$ cat src/rtl/seg7_pkg.sv
// Shared constants and the nibble-to-segment encoder for the multiplexed
// 7-segment display driver. Segment order is {a,b,c,d,e,f,g}, 1 = lit.
package seg7_pkg;

  localparam logic [6:0] SEG_OFF = 7'h00;
  localparam logic [6:0] SEG_ALL = 7'h7F;

  // Codes 10-14 fall back to the legacy 7448 glyphs unless hex_mode is set.
  function automatic logic [6:0] seg7_encode(input logic [3:0] nibble,
                                             input logic       hex_mode);
    logic [6:0] seg;
    case (nibble)
      4'h0: seg = 7'h7E;
      4'h1: seg = 7'h30;
      4'h2: seg = 7'h6D;
      4'h3: seg = 7'h79;
      4'h4: seg = 7'h33;
      4'h5: seg = 7'h5B;
      4'h6: seg = 7'h5F;
      4'h7: seg = 7'h70;
      4'h8: seg = 7'h7F;
      4'h9: seg = 7'h7B;
      4'hA: seg = hex_mode ? 7'h77 : 7'h0D;
      4'hB: seg = hex_mode ? 7'h1F : 7'h19;
      4'hC: seg = hex_mode ? 7'h4E : 7'h23;
      4'hD: seg = hex_mode ? 7'h3D : 7'h4B;
      4'hE: seg = hex_mode ? 7'h4F : 7'h0F;
      default: seg = hex_mode ? 7'h47 : SEG_OFF;
    endcase
    return seg;
  endfunction

endpackage

$ cat src/rtl/seg7_decode.sv
// Combinational nibble-to-segment decoder; one instance sits on the digit mux
// output of the scan driver.
module seg7_decode
  import seg7_pkg::*;
#(
  parameter int HEX_MODE = 0
) (
  input  logic [3:0] nibble_i,
  output logic [6:0] seg_o
);

  assign seg_o = seg7_encode(nibble_i, HEX_MODE != 0);

endmodule

$ cat src/rtl/seg7_scan_driver.sv
// Time-multiplexed common-cathode display driver: shadow register, scan
// prescaler with a dark guard cycle per slot, and leading-zero ripple blanking.
module seg7_scan_driver
  import seg7_pkg::*;
#(
  parameter int NUM_DIGITS = 4,
  parameter int SCAN_DIV   = 1000,
  parameter int HEX_MODE   = 0
) (
  input  logic                    clk,
  input  logic                    rst_n,
  input  logic [4*NUM_DIGITS-1:0] data,
  input  logic                    load,
  input  logic                    LT,
  input  logic                    RBI,
  input  logic                    BI,
  output logic [6:0]              seg,
  output logic [NUM_DIGITS-1:0]   dig_sel,
  output logic                    rbo
);

  localparam int IW = (NUM_DIGITS > 1) ? $clog2(NUM_DIGITS) : 1;
  localparam int PW = $clog2(SCAN_DIV);
  localparam logic [IW-1:0] IDX_LAST = IW'(NUM_DIGITS - 1);
  localparam logic [PW-1:0] PRE_LAST = PW'(SCAN_DIV - 1);

  logic [4*NUM_DIGITS-1:0] shadow_q, shadow_d;
  logic [PW-1:0]           presc_q, presc_d;
  logic [IW-1:0]           idx_q, idx_d;
  logic [6:0]              seg_q, seg_d;
  logic [NUM_DIGITS-1:0]   dig_q, dig_d;
  logic                    rbo_q, rbo_d;

  logic [NUM_DIGITS-1:0]   zero_above;
  logic [NUM_DIGITS-1:0]   blank_mask;
  logic [NUM_DIGITS-1:0]   onehot;
  logic [3:0]              nibble;
  logic                    sel_blank;
  logic                    guard;
  logic [6:0]              dec_seg;

  always_comb begin
    shadow_d = load ? data : shadow_q;
    presc_d  = (presc_q == PRE_LAST) ? '0 : presc_q + PW'(1);
    idx_d    = idx_q;
    if (presc_q == PRE_LAST) begin
      idx_d = (idx_q == IDX_LAST) ? '0 : idx_q + IW'(1);
    end
  end

  // zero_above[k]: every nibble from the MSD down to digit k is zero.
  always_comb begin
    zero_above = '0;
    blank_mask = '0;
    zero_above[NUM_DIGITS-1] = (shadow_q[4*NUM_DIGITS-1 -: 4] == 4'h0);
    for (int k = NUM_DIGITS - 2; k >= 0; k--) begin
      zero_above[k] = zero_above[k+1] && (shadow_q[4*k +: 4] == 4'h0);
    end
    for (int k = 1; k < NUM_DIGITS; k++) begin
      blank_mask[k] = RBI && zero_above[k];
    end
  end

  always_comb begin
    nibble    = 4'h0;
    sel_blank = 1'b0;
    onehot    = '0;
    for (int k = 0; k < NUM_DIGITS; k++) begin
      if (idx_q == IW'(k)) begin
        nibble    = shadow_q[4*k +: 4];
        sel_blank = blank_mask[k];
        onehot[k] = 1'b1;
      end
    end
  end

  seg7_decode #(
    .HEX_MODE (HEX_MODE)
  ) u_decode (
    .nibble_i (nibble),
    .seg_o    (dec_seg)
  );

  // The guard cycle darkens segments too, except under lamp test.
  always_comb begin
    guard = (presc_q == '0);
    dig_d = guard ? '0 : onehot;
    rbo_d = RBI && zero_above[0];
    if (BI) begin
      seg_d = SEG_OFF;
    end else if (LT) begin
      seg_d = SEG_ALL;
    end else if (guard || sel_blank) begin
      seg_d = SEG_OFF;
    end else begin
      seg_d = dec_seg;
    end
  end

  always_ff @(posedge clk or negedge rst_n) begin
    if (!rst_n) begin
      shadow_q <= '0;
      presc_q  <= '0;
      idx_q    <= '0;
      seg_q    <= SEG_OFF;
      dig_q    <= '0;
      rbo_q    <= 1'b0;
    end else begin
      shadow_q <= shadow_d;
      presc_q  <= presc_d;
      idx_q    <= idx_d;
      seg_q    <= seg_d;
      dig_q    <= dig_d;
      rbo_q    <= rbo_d;
    end
  end

  assign seg     = seg_q;
  assign dig_sel = dig_q;
  assign rbo     = rbo_q;

endmodule

$ cat config.mk
export PLATFORM = asap7
export DESIGN_NAME = seg7_scan_driver
export DESIGN_NICKNAME = d
export VERILOG_FILES = /design/src/rtl/seg7_pkg.sv /design/src/rtl/seg7_decode.sv /design/src/rtl/seg7_scan_driver.sv
export SDC_FILE = /design/constraint.sdc
export NUM_CORES = 1
export LEC_CHECK = 0
export ABC_AREA = 1
export ABC_CLOCK_PERIOD_IN_PS = 210
export BUFFER_PORTS_ARGS = -buffer_cell BUFx2_ASAP7_75t_R
export CORE_MARGIN = 1
export CORE_UTILIZATION = 53
export CORNER = BC
export DETAILED_ROUTE_END_ITERATION = 10
export PLACE_DENSITY = 0.84
export SLEW_MARGIN = 20
export SYNTH_ARGS = -nofsm -noshare
export SYNTH_HDL_FRONTEND = slang
export SYNTH_SLANG_ARGS = --single-unit
$ cat constraint.sdc
# times in ps, capacitances in fF
create_clock -name clk -period 210 [get_ports clk]
set_clock_uncertainty 15 [all_clocks]
set_input_delay 42 -clock clk [delete_from_list [all_inputs] [get_ports clk]]
set_output_delay 42 -clock clk [all_outputs]
set_load 5 [all_outputs]
==> flow_summary.ini, run 1 <==
[drt]
drt_wl_total_um = 586
drt-vias-per-instance = 5.62
m2_length_um = 202
drtIter0Drc = 25
wl_m3_um = 312
drt-pass1-iter-count = 4
drc_errors = 0
vias = 2331
wl_m4_um = 56
drt.antenna.violating_nets = 0
wl_per_cell_um = 1.41

[layout]
layout.nets = 378
fin_cells = 415
final_cell_mix = BUFx2 (56), NOR2x1 (45), DFFASRHQNx1 (40), TIEHIx1 (40), INVx1 (27)
diodes = 0
finalInstanceArea_um2 = 44.0
final_common_cell = BUFx2
drive_gt1_share_pct = 33.3
syn_to_final_growth_pct = 27.8

[logic_synthesis]
synth_top_cell_by_area = DFFASRHQNx1
synth_top_area_share_pct = 44.1
synth_area_um2 = 34.4
ys_warn_count = 1
synth_seq_area_share_pct = 44.1
syn_inst = 240
synth.distinct_cells = 26
ys_top_cells_by_area = DFFASRHQNx1 (44%), NOR2x1 (12%), NAND2x1 (5.1%)
syn_area_per_cell_um2 = 0.143
ys_seq_elements = 40

[clock_network]
cts_buffers = 5
root_buffer = BUFx2
tritoncts = built
clk_path_buf_depth = 2
cts_sinks = 40
clock_latency_ps = 42
htreeDepth = 2
path_clk_slew_ps = 31

[power]
peakVddDrop_uv = 3050
leakagePower_nw = 22.6
power_density_nw_per_um2 = 11800

[setup_path]
required_ps = 222
worst-setup-path-type = reg2reg
start_kind = register
path_max_fanout = 6
endpoint_kind = register
cp.arrival_ps = 223
reg2reg_depth = 11

[place]
place_worst_setup_slack_ps = 1.64
place_congestion = 0.572
hpwlAfterDp_um = 450
portBuffers = 33
placed_cell_area_um2 = 40.9
placed_cells = 380

[floorplan]
die-area_um2 = 101
fp.dieW_um = 10.1
rows = 29
fp.dieH_um = 10.1
core_area_um2 = 62.6
start_util_pct = 55.0
pin_count = 34

[sta]
hold_viol_final = 0
rsz0062_at_grt = true
finalCriticalPeriod_ps = 211
relSlewSlack_pct = 59.5
worstMarginPinSlew_ps = 129
max_freq_ghz = 4.75
finalSetupViolations = 2
min_period_over_period_pct = 100
setup_ws_ps = -0.729
drv_slew = 0

[worst_hold_path]
hold_class = in2async

[run_status]
failed_checks = negative setup slack
status = complete, but fails checks

[global_route]
grt_max_degree = 41
grt_pass1_vias = 2279
grt.total_usage_pct = 7.73
grt_first_pass_wirelength_um = 999
overflow = 0

[flow_run]
drv_cap = 0
==> layout make-up <==
type	instances	area, um^2
Clock buffer	5	0.365
Fill cell	336	18.6
Clock inverter	3	0.277
Tie cell	40	1.75
Sequential cell	40	15.2
Tap cell	58	1.69
Inverter	32	1.52
Timing Repair Buffer	78	6.31
Multi-Input combinational cell	159	16.9
==> Yosys cell counts <==
master	instances
AND2x2	6
AND3x1	10
AND4x1	2
AO21x1	17
AO32x1	1
AOI21x1	15
AOI22x1	1
BUFx12f	2
BUFx2	4
BUFx6f	2
DFFASRHQNx1	40
INVx1	27
INVx2	4
INVx4	1
NAND2x1	20
NAND2x2	3
NAND3x1	4
NOR2x1	46
NOR2x2	4
NOR3x1	8
OA21x2	5
OAI21x1	9
OAI22x1	1
OR4x1	1
TIEHIx1	1
XOR2x2	6
==> final timing paths <==
kind / to / start / slack (ps)
worst max-delay path: seg[5]$_DFF_PN0_ / idx_q[0]$_DFFE_PN0P_ / -0.7
worst min-delay path: presc_q[6]$_DFF_PN0_ / rst_n / 3
worst max register to register: seg[5]$_DFF_PN0_ / idx_q[0]$_DFFE_PN0P_ / -0.7
worst min register to register: presc_q[0]$_DFF_PN0_ / presc_q[0]$_DFF_PN0_ / 26
max in group asynchronous: shadow_q[15]$_DFFE_PN0P_ / rst_n / 146
min in group clk: shadow_q[3]$_DFFE_PN0P_ / data[3] / 5
==> repair_timing <==
action | 4_1_cts | 5_1_grt
setup endpoints to repair | 7 | 8
resized for setup | 5 | 0
gates cloned | 1 | 0
setup buffers | 7 | 2
hold endpoints to repair | 23 | 0
pin swaps | 7 | 1
hold buffers | 17 | 0
==> where the power goes <==
group,leakage [nW],internal (mW),switching [mW]
sequential,4.50,0.220,0.0134
clock,0.429,0.0433,0.107
combinational,17.7,0.0561,0.0784
total,22.6,0.320,0.199
==> flip-flops by register name, indices dropped and copies added (netlist names) <==
signal    count
rbo           1
shadow_q     16
seg           7
presc_q      10
dig_sel       4
idx_q         2
==> logic make-up (layout without fill, tap and decap cells) <==
family,count (synthesis),count (layout),synth area share [%]
compound gates,49,49,15.1
xor+xnor,6,6,2.80
buf+inv,40,118,7.58
flops,40,40,44.1
other cells,1,40,0.127
simple gates,104,104,30.3
==> through the flow <==
| stage | utilization [%] | hold slack [ps] | total power [mW] | setup TNS, ps |
|---|---|---|---|---|
| 2_1_floorplan | - | 10.1 | 0.329 | 0 |
| 3_3_place_gp | 65.3 | 27.5 | 0.363 | 0 |
| 3_5_place_dp | 65.3 | 27.2 | 0.364 | 0 |
| 4_1_cts | 70.0 | 5.44 | 0.520 | 0 |
| 5_1_grt | 70.3 | 3.35 | 0.535 | -38.7 |
| 6_report | 70.3 | 2.93 | 0.518 | -0.904 |
==> critical path, stage by stage (launching register included) <==
cell and delay, ps:
DFFASRHQNx1 50, BUFx6f 21, BUFx6f 17, AOI21x1 14
INVx2 7, NAND2x1 8, OAI21x1 15, NOR2x2 13
NOR2x2 10, NOR2x1 9, NAND2x1 8, AOI21x1 9
==> metal layers <==
| layer | global-route usage (%) | vias to the layer above | share of wire (%) |
|---|---|---|---|
| M1 | - | 950 | - |
| M2 | 15.8 | 1241 | 34 |
| M3 | 16.8 | 124 | 53 |
| M4 | 2.88 | 16 | 9.6 |
| M5 | 2.11 | 0 | 2.4 |
| M6 | 0 | 0 | 0 |
| M7 | 0 | - | 0 |
Power figures use the tool's default switching activity.
==> run 2: changes to the inputs <==
- GPL_TIMING_DRIVEN: unset -> 0
==> run 2 against run 1 <==
  * The flow still finishes with violations (negative setup slack)
  * Sequential share of layout area is essentially flat
  * Global-route usage decreased by 0.36 points
  * First-iteration DRC count grew 60%
  * Critical path depth is the same
  * Via count decreased by 2.3%
  * Critical path type unchanged
  * Critical endpoint unchanged
  * Largest cell class unchanged
  * Highest routed layer unchanged
==> flow_summary.ini, run 2 (same netlist as run 1, synthesis figures left out) <==
[setup_path]
crit_family = simple AND/OR/NAND/NOR gates
start_kind = register
crit_cells = 11
r2r_start = idx_q[0]$_DFFE_PN0P_
reg2reg_depth = 11
path_max_fanout = 7
regToRegSetupSlack_ps = -0.8
crit_path_cell_trace = BUFx6f, BUFx12f, AOI21x1, INVx2, NAND2x1, OAI21x1, NOR2x2, NOR2x2, NOR2x1, NAND2x1, AOI21x1
cp-startpoint = idx_q[0]$_DFFE_PN0P_
r2r-end = seg[5]$_DFF_PN0_
required_ps = 222
slowest_stage = DFFASRHQNx1
endpoint_kind = register
critPathMaxStageDelay_ps = 46
path_buf_inv = 3
worst-setup-path-type = reg2reg
cp.arrival_ps = 223
critPathCapture = seg[5]$_DFF_PN0_

[worst_hold_path]
hold_class = in2async

[global_route]
grt_max_degree = 41
grt.total_usage_pct = 7.37
grt_first_pass_wirelength_um = 961
grt_pass1_vias = 2232
overflow = 0

[drt]
wl_per_cell_um = 1.38
drt-pass1-iter-count = 4
drt.antenna.violating_nets = 0
drtIter0Drc = 40
drc_errors = 0
drt-vias-per-instance = 5.57
drt_wl_total_um = 563
vias = 2278

[layout]
syn_to_final_growth_pct = 27.7
largest_register_ffs = 16
final_cell_mix = BUFx2 (58), NOR2x1 (44), DFFASRHQNx1 (40), TIEHIx1 (40), INVx1 (27)
regMostFlops = shadow_q
layout.nets = 372
final_common_cell = BUFx2
fillers = 334
diodes = 0
drive_gt1_share_pct = 32.5

[power]
peakVddDrop_uv = 4800
leakagePower_nw = 23.0
power.total_mw = 0.526
power_density_nw_per_um2 = 12000

[sta]
finalSetupTns_ps = -0.763
relSlewSlack_pct = 60.6
hold_viol_final = 0
finalSetupViolations = 1
worst_hold_slack_ps = 5.25
min_period_over_period_pct = 100
rsz0062_at_grt = true
finalCriticalPeriod_ps = 211
drv_slew = 0
worstMarginPinSlew_ps = 126
max_freq_ghz = 4.74
setup_ws_ps = -0.763

[place]
place_congestion = 0.561
portBuffers = 32
hpwlAfterDp_um = 417
place_worst_setup_slack_ps = -0.611

[floorplan]
fp.dieW_um = 10.1
die-area_um2 = 101
start_util_pct = 55.0
pin_count = 34
rows = 29
core_area_um2 = 62.6
fp.dieH_um = 10.1

[run_status]
failed_checks = negative setup slack
status = complete, but fails checks

[clock_network]
clk_path_buf_depth = 2
cts_buffers = 5
htreeDepth = 2
root_buffer = BUFx2
tritoncts = built
path_clk_slew_ps = 29
clock_latency_ps = 40
cts_sinks = 40

[flow_run]
drv_cap = 0
-- run 2: changes by cell type in the layout (fill, tap and decap cells not counted) --
cell	change
BUFx3	-11
INVx4	-3
BUFx12f	+2
BUFx2	+2
BUFx4f	+1
BUFx8	+1
INVx2	+1
INVx5	+1
NOR2x1	-1
NOR2x2	+1
-- run 2: per-layer routing --
metal / track usage [%] / vias to the layer above / wire length (um)
M1: - / 938 / -
M2: 15.6 / 1226 / 206
M3: 15.5 / 98 / 294
M4: 3.04 / 16 / 50
M5: 1.78 / 0 / 12
M6: 0 / 0 / 0
M7: 0 / - / 0
-- run 2: timing repair --
item	4_1_cts	5_1_grt
resized for setup	7	2
hold endpoints to repair	23	0
setup buffers	9	4
pin swaps	9	5
cloned	2	0
hold buffers	17	0
setup endpoints to repair	8	8
-- run 2: cell type report --
| type | count | area (um^2) | area share [%] |
|---|---|---|---|
| Timing Repair Buffer | 64 | 5.03 | 11.5 |
| Sequential cell | 40 | 15.2 | 34.5 |
| Clock buffer | 6 | 0.539 | 1.23 |
| Tap cell | 58 | 1.69 | 3.85 |
| Clock inverter | 2 | 0.175 | 0.398 |
| Buffer | 8 | 1.11 | 2.52 |
| Tie cell | 40 | 1.75 | 3.98 |
| Multi-Input combinational cell | 159 | 17.0 | 38.6 |
| Inverter | 32 | 1.52 | 3.45 |
-- run 2: worst reg2reg max path: stages (launching register included) --
cell	delay (ps)
DFFASRHQNx1	46
BUFx6f	20
BUFx12f	17
AOI21x1	15
INVx2	7
NAND2x1	9
OAI21x1	16
NOR2x2	15
NOR2x2	11
NOR2x1	10
NAND2x1	8
AOI21x1	9
-- run 2: worst min-delay path by stage --
stage / from / endpoint / slack (ps)
after floorplan: rst_n / dig_sel[0]$_DFF_PN0_ / 10
after global placement: presc_q[9]$_DFF_PN0_ / presc_q[9]$_DFF_PN0_ / 28
after detailed placement: presc_q[9]$_DFF_PN0_ / presc_q[9]$_DFF_PN0_ / 29
after CTS: load / shadow_q[12]$_DFFE_PN0P_ / 5
after global routing: data[7] / shadow_q[7]$_DFFE_PN0P_ / 4
final: rst_n / presc_q[5]$_DFF_PN0_ / 5
-- run 2: power breakdown --
group / switching [mW] / total, mW / internal [mW]
Clock: 0.102 / 0.162 / 0.0607
Combinational: 0.0740 / 0.127 / 0.0526
Sequential: 0.0168 / 0.237 / 0.220
-- run 2: per-stage QoR --
step	utilization, %	instances	area [um^2]
3_3_place_gp	64.1	369	40.1
3_5_place_dp	64.1	369	40.1
6_report	70.2	409	43.9
2_1_floorplan	-	279	36.1
4_1_cts	69.4	405	43.4
5_1_grt	70.2	409	43.9
==> run 3: changes to the inputs <==
- PLACE_DENSITY: 0.84 -> 0.78
- SETUP_SLACK_MARGIN: unset -> 15.0
==> run 3 against run 2 <==
  * The run still ends with negative setup slack unresolved
  * Sequential power about the same
  * Largest cell class unchanged
  * Die area unchanged
  * Worst hold slack improved by 0.78 ps
==> flow_summary.ini, run 3 (same netlist as run 1, synthesis figures left out) <==
[run_status]
status = complete, but fails checks
failed_checks = negative setup slack

[global_route]
grt_max_degree = 41
overflow = 0
grt.total_usage_pct = 7.37
grt_first_pass_wirelength_um = 967
grt_pass1_vias = 2250

[sta]
finalCriticalPeriod_ps = 212
finalSetupTns_ps = -3.99
setup_ws_ps = -2.28
finalSetupViolations = 2
hold_viol_final = 0
relSlewSlack_pct = 60.9
drv_slew = 0
worst_hold_slack_ps = 6.03
worstMarginPinSlew_ps = 125
min_period_over_period_pct = 101
rsz0062_at_grt = true
max_freq_ghz = 4.71

[clock_network]
clock_latency_ps = 40
cts_sinks = 40
cts_buffers = 5
root_buffer = BUFx2
path_clk_slew_ps = 28
htreeDepth = 2
tritoncts = built
clk_path_buf_depth = 2

[floorplan]
fp.dieW_um = 10.1
rows = 29
core_area_um2 = 62.6
fp.dieH_um = 10.1
die-area_um2 = 101
start_util_pct = 55.0
pin_count = 34

[drt]
drt.antenna.violating_nets = 0
drt-vias-per-instance = 5.50
wl_per_cell_um = 1.35
drtIter0Drc = 42
drc_errors = 0
vias = 2314
drt_wl_total_um = 569
drt-pass1-iter-count = 2

[setup_path]
crit_family = simple AND/OR/NAND/NOR gates
worst-setup-path-type = reg2reg
cp.arrival_ps = 223
path_buf_inv = 2
start_kind = register
path_max_fanout = 5
slowest_stage = DFFASRHQNx1
required_ps = 221
cpMostUsedCell = NOR2x2
endpoint_kind = register
critPathMaxStageDelay_ps = 47
crit_path_cell_trace = BUFx6f, NAND2x2, NOR2x1, NOR2x2, INVx2, NOR2x2, NOR2x2, AOI22x1, NAND2x1, AOI21x1

[layout]
post-route-util_pct = 72.7
final_cell_mix = BUFx2 (59), NOR2x1 (44), DFFASRHQNx1 (40), TIEHIx1 (40), INVx1 (27)
finalInstanceArea_um2 = 45.5
fin_cells = 421
final_common_cell = BUFx2
layout.nets = 384
largest_register_ffs = 16
syn_to_final_growth_pct = 32.2
regMostFlops = shadow_q
diodes = 0
drive_gt1_share_pct = 35.5

[power]
leakagePower_nw = 25.3
peakVddDrop_uv = 2700
power_density_nw_per_um2 = 11700
power.total_mw = 0.531

[place]
hpwlAfterDp_um = 409
placed_cell_area_um2 = 40.3
portBuffers = 32
place_congestion = 0.537
placed_cells = 369
place_worst_setup_slack_ps = 0.616

[worst_hold_path]
hold_class = in2async

[flow_run]
drv_cap = 0
[run 3: cell types whose count changed in the layout (fill, tap and decap cells not counted), sizes merged]
cell	before	now
BUF	78	91
INV	34	33
[run 3: layer usage]
metal | share of wire [%] | wire length, um | track usage, %
M7 | 0 | 0 | 0
M6 | 0 | 0 | 0
M5 | 1.9 | 11 | 1.94
M4 | 8.8 | 50 | 3.16
M3 | 52 | 297 | 15.7
M2 | 37 | 210 | 15.1
[run 3: worst paths after layout]
path	startpoint	end	slack, ps	cells past startpoint
max	idx_q[1]$_DFFE_PN0P_	seg[4]$_DFF_PN0_	-2	10
min	rst_n	presc_q[5]$_DFF_PN0_	6	1
max reg2reg	idx_q[1]$_DFFE_PN0P_	seg[4]$_DFF_PN0_	-2	10
min reg2reg	presc_q[9]$_DFF_PN0_	presc_q[9]$_DFF_PN0_	29	1
max in group asynchronous	rst_n	shadow_q[14]$_DFFE_PN0P_	148	1
min in group clk	load	shadow_q[12]$_DFFE_PN0P_	7	3
[run 3: worst reg2reg max path, delay by kind of cell, from the launching register on]
family	cells	stage delay, ps
AOI/OAI and AO/OA	2	23
and+or+nand+nor	6	85
buffers and inverters	2	28
DFF	1	47
[run 3: timing repair]
action                                 in CTS  in global routing
setup endpoints to repair                  10                 11
setup buffers                              12                 13
cloned                                      0                  2
endpoints found under the hold margin      23                  0
gates resized for setup                     3                  8
hold buffers                               17                  0
pin swaps                                   5                 10
[run 3: final cells by class]
class | count | area, um^2
inverter | 32 | 1.53
clock inverter | 1 | 0.0729
timing repair buffer | 76 | 6.28
fill | 332 | 17.1
clock buffer | 7 | 0.671
tie | 40 | 1.75
sequential | 40 | 15.2
buffer | 8 | 1.11
multi-input combinational | 159 | 17.2
tap | 58 | 1.69
[run 3: where the power goes]
| part | internal [mW] | switching, mW |
|---|---|---|
| logic | 0.0534 | 0.0741 |
| registers | 0.220 | 0.0164 |
| clock network | 0.0730 | 0.0937 |
